$ cat config.mk
export PLATFORM = ihp-sg13g2
export DESIGN_NAME = mem_port_arbiter
export DESIGN_NICKNAME = d
export VERILOG_FILES = /design/src/rtl/mem_port_arbiter.sv
export SDC_FILE = /design/constraint.sdc
export NUM_CORES = 1
export LEC_CHECK = 0
export ABC_AREA = 1
export BUFFER_PORTS_ARGS = -buffer_cell sg13g2_buf_1
export CORE_ASPECT_RATIO = 0.6
export CORE_UTILIZATION = 50
export DETAILED_ROUTE_END_ITERATION = 10
export MAX_ROUTING_LAYER = Metal4
export PLACE_DENSITY = 0.86
export SYNTH_ARGS = -nofsm -noshare
export SYNTH_HDL_FRONTEND = slang
export SYNTH_SLANG_ARGS = --single-unit
$ cat constraint.sdc
create_clock -name CLK -period 1.24 [get_ports CLK]
set_clock_uncertainty 0.1 [all_clocks]
set_input_delay 0.248 -clock CLK [delete_from_list [all_inputs] [get_ports CLK]]
set_output_delay 0.248 -clock CLK [all_outputs]
set_load 0.03 [all_outputs]
$ cat src/rtl/mem_port_arbiter.sv
// Shared instruction/data memory port sequencer: IF and DM requesters, IDLE->ACCESS->RESP, ack two cycles after grant.
// Optional MEM_BOUNDS_CHECK_EN adds an out-of-range address check with a bound_err output.
module mem_port_arbiter #(
    parameter int ADDR_W     = 32,
    parameter int DEPTH      = 32,
    parameter int MAX_DM_RUN = 4
) (
    input  logic              CLK,
    input  logic              RST,
    input  logic              if_req,
    input  logic [ADDR_W-1:0] if_addr,
    output logic              if_ack,
    output logic [31:0]       if_rdata,
    input  logic              dm_req,
    input  logic              dm_we,
    input  logic [ADDR_W-1:0] dm_addr,
    input  logic [31:0]       dm_wdata,
    output logic              dm_ack,
    output logic [31:0]       dm_rdata,
    output logic [ADDR_W-1:0] mem_addr,
    output logic [31:0]       mem_wd,
    output logic              mem_we,
    output logic              mem_irwrite,
    input  logic [31:0]       mem_rd,
`ifdef MEM_BOUNDS_CHECK_EN
    output logic              bound_err,
`endif
    output logic              busy
);

    localparam int CNT_W = $clog2(MAX_DM_RUN + 1);

    typedef enum logic [1:0] {
        S_IDLE   = 2'd0,
        S_ACCESS = 2'd1,
        S_RESP   = 2'd2
    } state_t;

    state_t              r_state;
    state_t              w_state_nxt;
    logic                w_grant_dm;
    logic                w_grant_if;
    logic [ADDR_W-1:0]   w_grant_addr;
    logic                w_oob;
    logic [31:0]         w_capture;

    logic [CNT_W-1:0]    r_run_cnt;
    logic [ADDR_W-1:0]   r_mem_addr;
    logic [31:0]         r_mem_wd;
    logic                r_wflag;
    logic                r_irwrite;
    logic                r_sel_dm;
    logic                r_is_store;
    logic                r_oob;
    logic [31:0]         r_if_rdata;
    logic [31:0]         r_dm_rdata;

    always_ff @(posedge CLK) begin
        if (RST) begin
            r_state <= S_IDLE;
        end else begin
            r_state <= w_state_nxt;
        end
    end

    // DM keeps priority until it has won MAX_DM_RUN grants in a row against a waiting fetch.
    always_comb begin
        w_state_nxt = r_state;
        w_grant_dm  = 1'b0;
        w_grant_if  = 1'b0;
        case (r_state)
            S_IDLE: begin
                w_grant_dm = dm_req && (!if_req || (r_run_cnt < CNT_W'(MAX_DM_RUN)));
                w_grant_if = if_req && !w_grant_dm;
                if (w_grant_dm || w_grant_if) begin
                    w_state_nxt = S_ACCESS;
                end
            end
            S_ACCESS: w_state_nxt = S_RESP;
            S_RESP:   w_state_nxt = S_IDLE;
            default:  w_state_nxt = S_IDLE;
        endcase
    end

    assign w_grant_addr = w_grant_dm ? dm_addr : if_addr;

`ifdef MEM_BOUNDS_CHECK_EN
    assign w_oob = (w_grant_addr >= ADDR_W'(DEPTH));
`else
    assign w_oob = 1'b0;
`endif

    assign w_capture = r_oob ? 32'hDEAD_BEEF : mem_rd;

    always_ff @(posedge CLK) begin
        if (RST) begin
            r_run_cnt  <= '0;
            r_mem_addr <= '0;
            r_mem_wd   <= '0;
            r_wflag    <= 1'b0;
            r_irwrite  <= 1'b0;
            r_sel_dm   <= 1'b0;
            r_is_store <= 1'b0;
            r_oob      <= 1'b0;
            r_if_rdata <= '0;
            r_dm_rdata <= '0;
        end else begin
            case (r_state)
                S_IDLE: begin
                    if (!if_req) begin
                        r_run_cnt <= '0;
                    end
                    if (w_grant_dm) begin
                        r_mem_addr <= dm_addr;
                        r_mem_wd   <= dm_wdata;
                        r_wflag    <= dm_we && !w_oob;
                        r_irwrite  <= 1'b0;
                        r_sel_dm   <= 1'b1;
                        r_is_store <= dm_we;
                        r_oob      <= w_oob;
                        if (if_req && (r_run_cnt < CNT_W'(MAX_DM_RUN))) begin
                            r_run_cnt <= r_run_cnt + CNT_W'(1);
                        end
                    end else if (w_grant_if) begin
                        r_mem_addr <= if_addr;
                        r_mem_wd   <= '0;
                        r_wflag    <= 1'b0;
                        r_irwrite  <= 1'b1;
                        r_sel_dm   <= 1'b0;
                        r_is_store <= 1'b0;
                        r_oob      <= w_oob;
                        r_run_cnt  <= '0;
                    end
                end
                S_ACCESS: begin
                    if (!r_sel_dm) begin
                        r_if_rdata <= w_capture;
                    end else if (!r_is_store) begin
                        r_dm_rdata <= w_capture;
                    end
                    r_wflag   <= 1'b0;
                    r_irwrite <= 1'b0;
                end
                default: begin
                end
            endcase
        end
    end

    // Qualifying with RST lets a reset arriving mid-access kill the write in the same cycle.
    assign mem_we      = r_wflag && (r_state == S_ACCESS) && !RST;
    assign mem_irwrite = r_irwrite;
    assign mem_addr    = r_mem_addr;
    assign mem_wd      = r_mem_wd;
    assign if_ack      = (r_state == S_RESP) && !r_sel_dm;
    assign dm_ack      = (r_state == S_RESP) && r_sel_dm;
    assign if_rdata    = r_if_rdata;
    assign dm_rdata    = r_dm_rdata;
    assign busy        = (r_state != S_IDLE);

`ifdef MEM_BOUNDS_CHECK_EN
    assign bound_err = (r_state == S_RESP) && r_oob;
`endif

endmodule

Word level (Yosys, flattened, before mapping)
Index checks and enable logic that the tools add are counted.
{"block": "word_totals", "register_bits": 138, "out_inout_bits": 133}
{"block": "op_classes", "muxes": 21, "n_eq_ne": 4, "n_lt_le_gt_ge": 1, "n_reduce_logical": 21, "bitwise": 2, "addsub": 1}
{"op": "$mux 32", "n": 5}
{"op": "$mux 3", "n": 4}
{"op": "$mux 1", "n": 8}
{"op": "$logic_and 1x1->1", "n": 7}
{"op": "$reduce_and 2->1", "n": 3}
{"op": "$reduce_bool 2->1", "n": 3}
{"op": "$logic_not 1->1", "n": 4}
{"op": "$pmux 1 s2", "n": 2}
{"op": "$pmux 2 s2", "n": 1}
{"op": "$add 3x1->3 const B", "n": 1}
{"op": "$lt 3x3->1 const B", "n": 1}
{"op": "$ne 3x3->1 const B", "n": 1}
{"op": "$reduce_and 3->1", "n": 1}
{"op": "$eq 2x1->1 const B", "n": 1}
{"op": "$eq 2x2->1 const B", "n": 1}
{"op": "$logic_not 2->1", "n": 1}
{"op": "$logic_or 1x1->1", "n": 2}
{"op": "$mux 2", "n": 1}
{"op": "$ne 2x2->1 const B", "n": 1}
{"op": "$not 1->1", "n": 2}

Longest topological paths before layout
Gate-level depths: netlist of run 1.
{"block": "depth", "depth_word": 9, "mapped_depth": 7}

Worst setup path after synthesis of run 1
Ideal clock, no wire load.
{"block": "synth_path", "path_type": "input to output", "start": "input port RST", "end": "output port mem_we", "t_arrival_ps": 662, "path_stages": 3, "required_ps": 892, "setup_slack_ps": 230, "cell_sequence": "buf_1 > nor3_1 > and2_1"}
{"block": "synth_via", "elab_chain_cells": 2}
{"item": "start, declared", "line": "9", "text": "input logic RST,"}
{"item": "$logic_not 1->1", "line": "151", "text": "assign mem_we = r_wflag && (r_state == S_ACCESS) && !RST;"}
{"item": "$logic_and 1x1->1", "line": "151"}
{"item": "end, declared", "line": "22", "text": "output logic mem_we,"}
Every way passes these cells.

Worst setup path after layout of run 1
{"block": "layout_path", "start": "register r_state[0]", "end": "output port mem_we"}
{"block": "layout_via", "elab_chain_cells": 3}
{"item": "start, declared", "line": "39", "text": "state_t r_state;"}
{"item": "start signal, assigned", "line": "62", "text": "r_state <= w_state_nxt;"}
{"item": "$eq 2x1->1", "line": "151"}
{"item": "$logic_and 1x1->1 (2 in a row)", "line": "151"}
Every way passes these cells.

==> out/results.ini, run 1 <==
[timing]
fin_crit_sh=1.06
worstMarginPinSlew_ns=0.195
period_minus_slack_ns=1.31
fmaxAchievable_mhz=764
maxSlewViolCount=0
setup_viol=4
drv_fanout=1
relSlewSlack=0.922
worst_slack_ns=-0.0689
rsz0062_at_grt=yes
hold_viol_final=0

[floorplan]
io_pins=266
die_area_um2=35200
fp.coreArea_um2=22200
num_rows=30
die_h_um=153
start_util=0.520
die_w_um=231
tap_cells=0

[clock_network]
ctsHtreeMaxLevel=5
cts-root-buf=buf_8
cts_tree=done
clkLatencyLatePin_ns=0.36
cts_made_buffers=49
clockBufferDepth=3
clock_sinks=137
path_clk_slew_ns=0.02

[global_route]
grt_usage=0.172
antenna_found_initial=0
grt_pass1_wl_mm=50.8
grt_max_degree=17
grt_pass1_vias=7060
overflow=0

[worst_setup_path]
cp_cell_sequence=inv_2 -> nor3_2 -> buf_1 -> and2_2 -> buf_8
cp_slowest_cell=dfrbpq_2
cp.depth=5
reg2regPathDepth=13
cp_max_fo=3
crit_family=buffers and inverters
crit_required_ns=0.89
max_stage_delay_ns=0.20
crit_path_end_kind=output port
crit_arrival_ns=0.96
startpoint_type=flip-flop
critPathKind=reg2out
path_buf_inv=3

[layout]
fin_cells=1284
fin_nets=1410
finalInstanceArea_um2=17300
diodes=0
layout-drive-gt1-share=0.0935
synthToLayoutAreaGrowth_pct=50.4

[drt]
wl_mm=33.4
wl_metal2_mm=17.8
drc=0
highest_layer=Metal4
wl_per_cell_um=26.0
wl_metal3_mm=13.7
first_pass_iters=4
dr_wl_metal4_mm=1.86
vias=6763
drt_iter0_markers=485
ant_nets=0
vias_per_cell=5.27

[place]
place_inst=1154
dp_hpwl_mm=23.3
placed_area_um2=14600
gp_congestion=0.759
numPortBuffers=265

[job]
maxCapViolations=0

[synth]
ys.warnings.count=1
ys_seq_area_frac=0.583
syn_inst=715
synth_cell_types=21
yosys.area.top_type_share=0.583
ys_seq_elements=137
synth_area_leaders=dfrbpq_1 (58%), a21oi_1 (11%), nand2_1 (8.6%)
yosys.area.top_type=dfrbpq_1
avgSynthCellArea_um2=16.1
syn_area_um2=11500

[hold_path]
hold_depth=3
min_path_type=in2reg

[status]
violations=fanout limit, setup timing
status=finished with violations

[pwr]
powerDensity_nw_per_um2=784
p_leak_nw=443
peakVddDrop_v=0.0233

[sequential cells by signal, indices dropped and copies added, names as in the netlist]
signal / count
r_sel_dm: 1
r_wflag: 1
mem_irwrite: 1
dm_rdata: 32
r_state: 2
if_rdata: 32
r_run_cnt: 3
r_is_store: 1
mem_wd: 32
mem_addr: 32
[cell families (layout without fill, tap and decap cells)]
kind of cell,after synthesis,after routing,synth area share
AO/OA/AOI/OAI,234,234,0.184
AND/OR/NAND/NOR,189,189,0.128
buffers and inverters,154,587,0.105
flip-flops,137,137,0.583
other,1,137,0.000630
[cells in the mapped netlist (all sizes together)]
library cell    n
buf            49
and2            1
tiehi           1
and3            2
a21oi         135
o21ai          98
a22oi           1
nand2b         33
inv           105
nor2           10
dfrbpq        137
nor3            3
nand2         138
nand3           2
[worst min-delay path, cell delays in order]
cell and delay [ns]:
buf_1 0.06, o21ai_1 0.09, a21oi_1 0.03
[metal layers]
layer,vias to the layer above,global-route usage
Metal4,0,0.0131
Metal3,245,0.182
Metal1,3386,-
Metal5,-,-
Metal2,3132,0.316
[path summary, 6_finish.rpt]
kind	from	endpoint	slack, ns
worst max-delay path	r_state[0]	mem_we	-0.07
worst min-delay path	mem_rd[14]	if_rdata[14]	0.009
worst max register to register	r_state[0]	r_state[1]	-0.02
worst min register to register	dm_rdata[8]	dm_rdata[8]	0.18
[cell usage in the layout (no fill, tap or decap)]
cell	n
a21oi_1	135
a22oi_1	1
nor3_2	3
o21ai_1	98
tiehi	137
buf_2	25
buf_16	16
inv_4	1
nand3_1	2
buf_4	17
nand2_1	135
dlygate4sd3_1	52
and2_2	1
buf_8	41
inv_1	107
buf_1	322
dfrbpq_1	134
nand2_2	3
nand2b_1	33
dfrbpq_2	3
and3_1	2
inv_2	6
nor2_1	6
nor2_2	4
[stage by stage]
step	utilization	total power, mW	setup WS, ns	TNS (ns)	hold slack [ns]
after floorplan	-	7.41	0.230	0	0.177
after global placement	0.661	7.84	0.0494	0	0.173
after detailed placement	0.661	7.89	-0.0153	-0.0395	0.176
after CTS	0.775	13.5	-0.0247	-0.0544	0.00172
after global routing	0.782	14.0	-0.116	-0.319	0.00182
final	0.782	13.6	-0.0689	-0.115	0.00911
[power breakdown]
group | switching (mW) | internal (mW) | total [mW]
registers | 0.124 | 6.41 | 6.53
logic | 0.990 | 0.542 | 1.53
clock network | 1.67 | 3.84 | 5.51
[timing repair]
action,in CTS,in global routing
hold buffers,49,3
resized for setup,15,20
setup buffers,14,7
endpoints found under the hold margin,56,3
pin swaps,3,7
setup endpoints to repair,4,62
[layout make-up]
| class | count | area [µm²] |
|---|---|---|
| tie cells | 137 | 994 |
| repair buffers | 424 | 3850 |
| clock buffers | 49 | 1500 |
| inverters | 105 | 588 |
| fillers | 895 | 4830 |
| clock inverters | 9 | 49.0 |
| multi-input cells | 423 | 3630 |
| flip-flops and latches | 137 | 6720 |
(Power assumes the default switching activity.)
==> run 2: changes to the inputs <==
--- a/constraint.sdc
+++ b/constraint.sdc
@@ -3,3 +3,3 @@
 set_input_delay 0.248 -clock CLK [delete_from_list [all_inputs] [get_ports CLK]]
 set_output_delay 0.248 -clock CLK [all_outputs]
-set_load 0.03 [all_outputs]
+set_load 0.02 [all_outputs]
==> out/results.ini, run 2 (synthesized netlist as in run 1, its figures left out) <==
[timing]
worst_slack_ns=0.00272  ; was -0.0689 ns
relSlewSlack=0.922  ; about the same
drv_fanout=1  ; unchanged
maxSlewViolCount=0  ; unchanged
rsz0062_at_grt=yes  ; unchanged
worstMarginPinSlew_ns=0.196  ; was 0.195 ns
setup_viol=0  ; was 4
period_minus_slack_ns=1.24  ; was 1.31 ns
fmaxAchievable_mhz=808  ; was 764 MHz
fin_crit_sh=0.998  ; was 1.06
hold_viol_final=0  ; unchanged

[global_route]
grt_pass1_vias=7323  ; was 7060
overflow=0  ; unchanged
antenna_found_initial=0  ; unchanged
grt_pass1_wl_mm=52.9  ; was 50.8 mm
grt_max_degree=17  ; unchanged
grt_usage=0.179  ; was 0.172

[drt]
vias_per_cell=5.39  ; was 5.27
vias=6983  ; was 6763
drt_iter0_markers=486  ; was 485
dr_wl_metal4_mm=2.10  ; was 1.86 mm
first_pass_iters=5  ; was 4
wl_per_cell_um=26.5  ; was 26.0 µm
wl_metal3_mm=14.1  ; was 13.7 mm
ant_nets=0  ; unchanged
wl_mm=34.4  ; was 33.4 mm
drc=0  ; unchanged
wl_metal2_mm=18.2  ; was 17.8 mm

[pwr]
power_frac_comb=0.108  ; was 0.113
powerDensity_nw_per_um2=769  ; was 784 nW/µm²
clkPwrFrac=0.408  ; was 0.406
p_sw_mw=2.69  ; was 2.79 mW
p_leak_nw=445  ; was 443 nW
netSwitchingFraction=0.199  ; was 0.205
peakVddDrop_v=0.0149  ; was 0.0233 V
pwr-share-seq=0.484  ; was 0.481
power.internal_mw=10.8  ; about the same

[layout]
fin_nets=1422  ; was 1410
diodes=0  ; unchanged
final_cell_mix=buf_1 (331), tiehi (137), a21oi_1 (134), dfrbpq_1 (134), nand2_1 (133)  ; was buf_1 (322), tiehi (137), nand2_1 (135), a21oi_1 (135), dfrbpq_1 (134)
layout-drive-gt1-share=0.0934  ; was 0.0935
fillerInstances=824  ; was 895
fin_cells=1296  ; was 1284
final_common_cell=buf_1  ; unchanged
synthToLayoutAreaGrowth_pct=52.6  ; was 50.4%

[floorplan]
die_area_um2=35200  ; unchanged
tap_cells=0  ; unchanged
fp.coreArea_um2=22200  ; unchanged
die_h_um=153  ; unchanged
num_rows=30  ; unchanged
die_w_um=231  ; unchanged
start_util=0.520  ; unchanged
io_pins=266  ; unchanged

[hold_path]
hold_depth=3  ; unchanged
min_path_type=in2reg  ; unchanged

[job]
maxCapViolations=0  ; unchanged

[worst_setup_path]
critPathKind=reg2out  ; unchanged
rrSetupSlack_ns=0.06  ; was -0.02 ns
startpoint_type=flip-flop  ; unchanged
reg2regPathDepth=7  ; was 13
cp_max_fo=3  ; unchanged
crit_required_ns=0.89  ; about the same
crit_path_end_kind=output port  ; unchanged
crit_arrival_ns=0.89  ; was 0.96 ns

[place]
place_inst=1165  ; was 1154
pre_cts_ws_ns=-0.0913  ; was -0.0153 ns
gp_congestion=0.758  ; was 0.759
numPortBuffers=265  ; unchanged
dp_hpwl_mm=23.1  ; was 23.3 mm

[clock_network]
cts_made_buffers=49  ; unchanged
clockBufferDepth=3  ; unchanged
cts-root-buf=buf_8  ; unchanged
path_clk_slew_ns=0.02  ; about the same
ctsHtreeMaxLevel=5  ; unchanged
clkLatencyLatePin_ns=0.36  ; about the same
clock_sinks=137  ; unchanged
cts_tree=done  ; unchanged

[status]
status=finished with violations  ; unchanged
violations=fanout limit  ; was fanout limit, setup timing

-- run 2: worst paths after layout --
check,end,startpoint
max,mem_we,r_state[0]
min reg2reg,if_rdata[0],if_rdata[0]
min,dm_rdata[11],mem_rd[11]
max reg2reg,mem_wd[21],r_state[1]
-- run 2: final cells by class --
class / count / area, µm² / area share
clock buffers: 49 / 1500 / 0.0856
clock inverters: 9 / 49.0 / 0.00279
inverters: 105 / 588 / 0.0335
multi-input cells: 423 / 3640 / 0.207
flip-flops and latches: 137 / 6720 / 0.382
tie cells: 137 / 994 / 0.0566
repair buffers: 436 / 4080 / 0.232
-- run 2: critical path: stages (launching register included) --
cell and delay (ns):
dfrbpq_2 0.20, inv_2 0.04, nor3_2 0.08, and2_1 0.12
buf_8 0.08
-- run 2: power by group through the flow --
stage / clock network (mW) / logic (mW) / registers (mW)
final: 5.52 / 1.46 / 6.54
after floorplan: 0 / 0.576 / 6.72
after global placement: 0 / 1.20 / 6.55
after CTS: 5.47 / 1.37 / 6.53
after global routing: 5.76 / 1.60 / 6.56
after detailed placement: 0 / 1.23 / 6.57
-- run 2: what timing repair did --
item,CTS,global route
setup endpoints to repair,16,52
cloned,0,0
endpoints found under the hold margin,67,1
resized for setup,13,30
pin swaps,4,13
setup buffers,14,5
hold buffers,55,1
-- run 2: metal layers --
metal   track usage  share of wire
Metal3        0.190           0.41
Metal5            -              0
Metal4       0.0127          0.061
Metal2        0.332           0.53
-- run 2: stage by stage --
stage / utilization / power, mW / TNS (ns) / cell area, µm² / hold slack [ns]
CTS: 0.787 / 13.4 / -0.0441 / 17400 / 0.00107
global route: 0.793 / 13.9 / -0.160 / 17600 / 0.00608
detailed placement: 0.668 / 7.80 / -0.609 / 14800 / 0.176
global placement: 0.668 / 7.75 / 0 / 14800 / 0.173
floorplan: - / 7.30 / 0 / 12500 / 0.177
finish: 0.793 / 13.5 / 0 / 17600 / 0.0185
==> run 3: changes to the inputs <==
CORE_UTILIZATION = 51   (was 50)
CTS_BUF_LIST = sg13g2_buf_2 sg13g2_buf_4 sg13g2_buf_8   (was default)
PLACE_DENSITY = 0.87   (was 0.86)
==> out/results.ini, run 3 (synthesized netlist as in run 1, its figures left out) <==
[status]
status=finished with violations  ; unchanged
violations=fanout limit  ; unchanged

[timing]
maxSlewViolCount=0  ; unchanged
worstMarginPinSlew_ns=0.171  ; was 0.196 ns
rsz0062_at_grt=yes  ; unchanged
fin_crit_sh=0.965  ; was 0.998
hold_viol_final=0  ; unchanged
drv_fanout=1  ; unchanged
period_minus_slack_ns=1.20  ; was 1.24 ns
setup_viol=0  ; unchanged
fmaxAchievable_mhz=835  ; was 808 MHz
relSlewSlack=0.932  ; was 0.922

[hold_path]
min_path_type=in2reg  ; unchanged
min-delay-start=dm_wdata[26]  ; was mem_rd[11]
hold_depth=3  ; unchanged
worst_hold_path.endpoint=mem_wd[26]  ; was dm_rdata[11]

[drt]
first_pass_iters=5  ; unchanged
drt_iter0_markers=345  ; was 486
wl_per_cell_um=23.5  ; was 26.5 µm
wl_metal3_mm=12.6  ; was 14.1 mm
wl_mm=28.6  ; was 34.4 mm
ant_nets=0  ; unchanged
drc=0  ; unchanged
vias_per_cell=5.04  ; was 5.39
vias=6136  ; was 6983
wl_metal2_mm=15.3  ; was 18.2 mm
dr_wl_metal4_um=691  ; was 2.10 mm

[clock_network]
cts_made_buffers=49  ; unchanged
cts-root-buf=buf_8  ; unchanged
ctsHoldBuffers=0  ; was 55
clock_sinks=137  ; unchanged
clockBufferDepth=3  ; unchanged
cts_tree=done  ; unchanged
clkLatencyLatePin_ns=0.29  ; was 0.36 ns
ctsHtreeMaxLevel=5  ; unchanged
path_clk_slew_ns=0.03  ; was 0.02 ns

[floorplan]
die_w_um=229  ; was 231 µm
die_h_um=151  ; was 153 µm
num_rows=30  ; unchanged
die_area_um2=34700  ; was 35200 µm²
tap_cells=0  ; unchanged
io_pins=266  ; unchanged
start_util=0.525  ; was 0.520
fp.coreArea_um2=21900  ; was 22200 µm²

[place]
gp_congestion=0.783  ; was 0.758
dp_hpwl_mm=23.2  ; was 23.1 mm
numPortBuffers=265  ; unchanged

[layout]
final_cell_mix=buf_1 (318), tiehi (137), nand2_1 (135), a21oi_1 (135), dfrbpq_1 (135)  ; was buf_1 (331), tiehi (137), a21oi_1 (134), dfrbpq_1 (134), nand2_1 (133)
diodes=0  ; unchanged
layout-drive-gt1-share=0.0870  ; was 0.0934
synthToLayoutAreaGrowth_pct=39.0  ; was 52.6%
final_common_cell=buf_1  ; unchanged
fin_nets=1344  ; was 1422
fin_util=0.730  ; was 0.793

[worst_setup_path]
crit_required_ns=0.89  ; about the same
reg2reg_to=mem_addr[6]  ; was mem_wd[21]
crit_path_end_kind=output port  ; unchanged
cp_max_fo=3  ; unchanged
reg2regPathDepth=7  ; unchanged
cp_slowest_cell=dfrbpq_2  ; unchanged
r2r-start=r_state[1]  ; unchanged
rrSetupSlack_ns=0.07  ; was 0.06 ns
cp_cell_sequence=inv_4 -> nor3_2 -> and2_1 -> buf_8  ; was inv_2 -> nor3_2 -> and2_1 -> buf_8
path_buf_inv=2  ; unchanged
critPathKind=reg2out  ; unchanged
startpoint_type=flip-flop  ; unchanged
crit_family=simple AND/OR/NAND/NOR gates  ; was flip-flops
crit_arrival_ns=0.85  ; was 0.89 ns
max_stage_delay_ns=0.20  ; about the same

[pwr]
p_leak_nw=479  ; was 445 nW
peakVddDrop_v=0.0220  ; was 0.0149 V
powerDensity_nw_per_um2=758  ; was 769 nW/µm²
totalPowerFinal_mw=12.1  ; was 13.5 mW

[global_route]
grt_pass1_wl_mm=44.1  ; was 52.9 mm
grt_pass1_vias=6517  ; was 7323
grt_max_degree=17  ; unchanged
grt_usage=0.149  ; was 0.179
antenna_found_initial=0  ; unchanged
overflow=0  ; unchanged

[job]
maxCapViolations=0  ; unchanged

==> run 3: changes by cell type in the layout (fill, tap and decap cells not counted), sizes merged <==
| cell | previous run | this run |
|---|---|---|
| dlygate4sd3 | 56 | 0 |
| buf | 429 | 407 |
==> run 3: cell type report <==
class	instances	area, µm²
timing repair buffer	358	2890
fill	974	5920
clock buffer	49	1160
clock inverter	9	49.0
sequential	137	6720
tie	137	994
inverter	105	588
multi-input combinational	423	3620
==> run 3: worst register-to-register path: stages (launching register included) <==
cell,delay [ns]
dfrbpq_2,0.20
nor2_2,0.12
inv_4,0.07
nor2_2,0.14
buf_8,0.13
buf_1,0.13
o21ai_1,0.08
a21oi_1,0.08
==> run 3: how the worst max path moves through the flow <==
stage / startpoint / to / slack, ns / cells past startpoint
after floorplan: RST / mem_we / 0.26 / 3
after global placement: r_state[0] / if_rdata[27] / 0.06 / 7
after detailed placement: if_req / mem_wd[7] / 0.01 / 8
after CTS: r_state[1] / mem_we / 0.02 / 3
after global routing: r_state[0] / mem_we / -0.02 / 4
final: r_state[0] / mem_we / 0.04 / 4
==> run 3: power by group <==
group          switching [mW]  total [mW]  internal [mW]
combinational           0.805        1.26          0.454
clock                    1.44        4.35           2.91
sequential              0.121        6.53           6.41
total                    2.37        12.1           9.77
==> run 3: routing by layer <==
layer,track usage,vias up,part of all wire
Metal5,-,-,0
Metal4,0.000372,0,0.024
Metal3,0.176,129,0.44
Metal2,0.265,2756,0.54
Metal1,-,3251,-
==> run 3: timing repair <==
| item | in CTS | in global routing |
|---|---|---|
| pin swaps | 0 | 4 |
| gates resized for setup | 5 | 18 |
| setup buffers | 0 | 3 |
| gates cloned | 0 | 0 |
| endpoints found under the hold margin | 0 | 0 |
| setup endpoints to repair | 1 | 74 |
==> run 3: per-stage QoR <==
stage | setup slack, ns | TNS (ns) | instances | hold slack, ns | cell area (µm²)
final | 0.0430 | 0 | 1218 | 0.0251 | 16000
after global routing | -0.0202 | -0.0588 | 1218 | 0.00377 | 16000
after CTS | 0.0213 | 0 | 1215 | 0.00564 | 15900
after detailed placement | 0.0150 | 0 | 1157 | 0.178 | 14700
after global placement | 0.0567 | 0 | 1157 | 0.173 | 14700
after floorplan | 0.259 | 0 | 851 | 0.177 | 12500
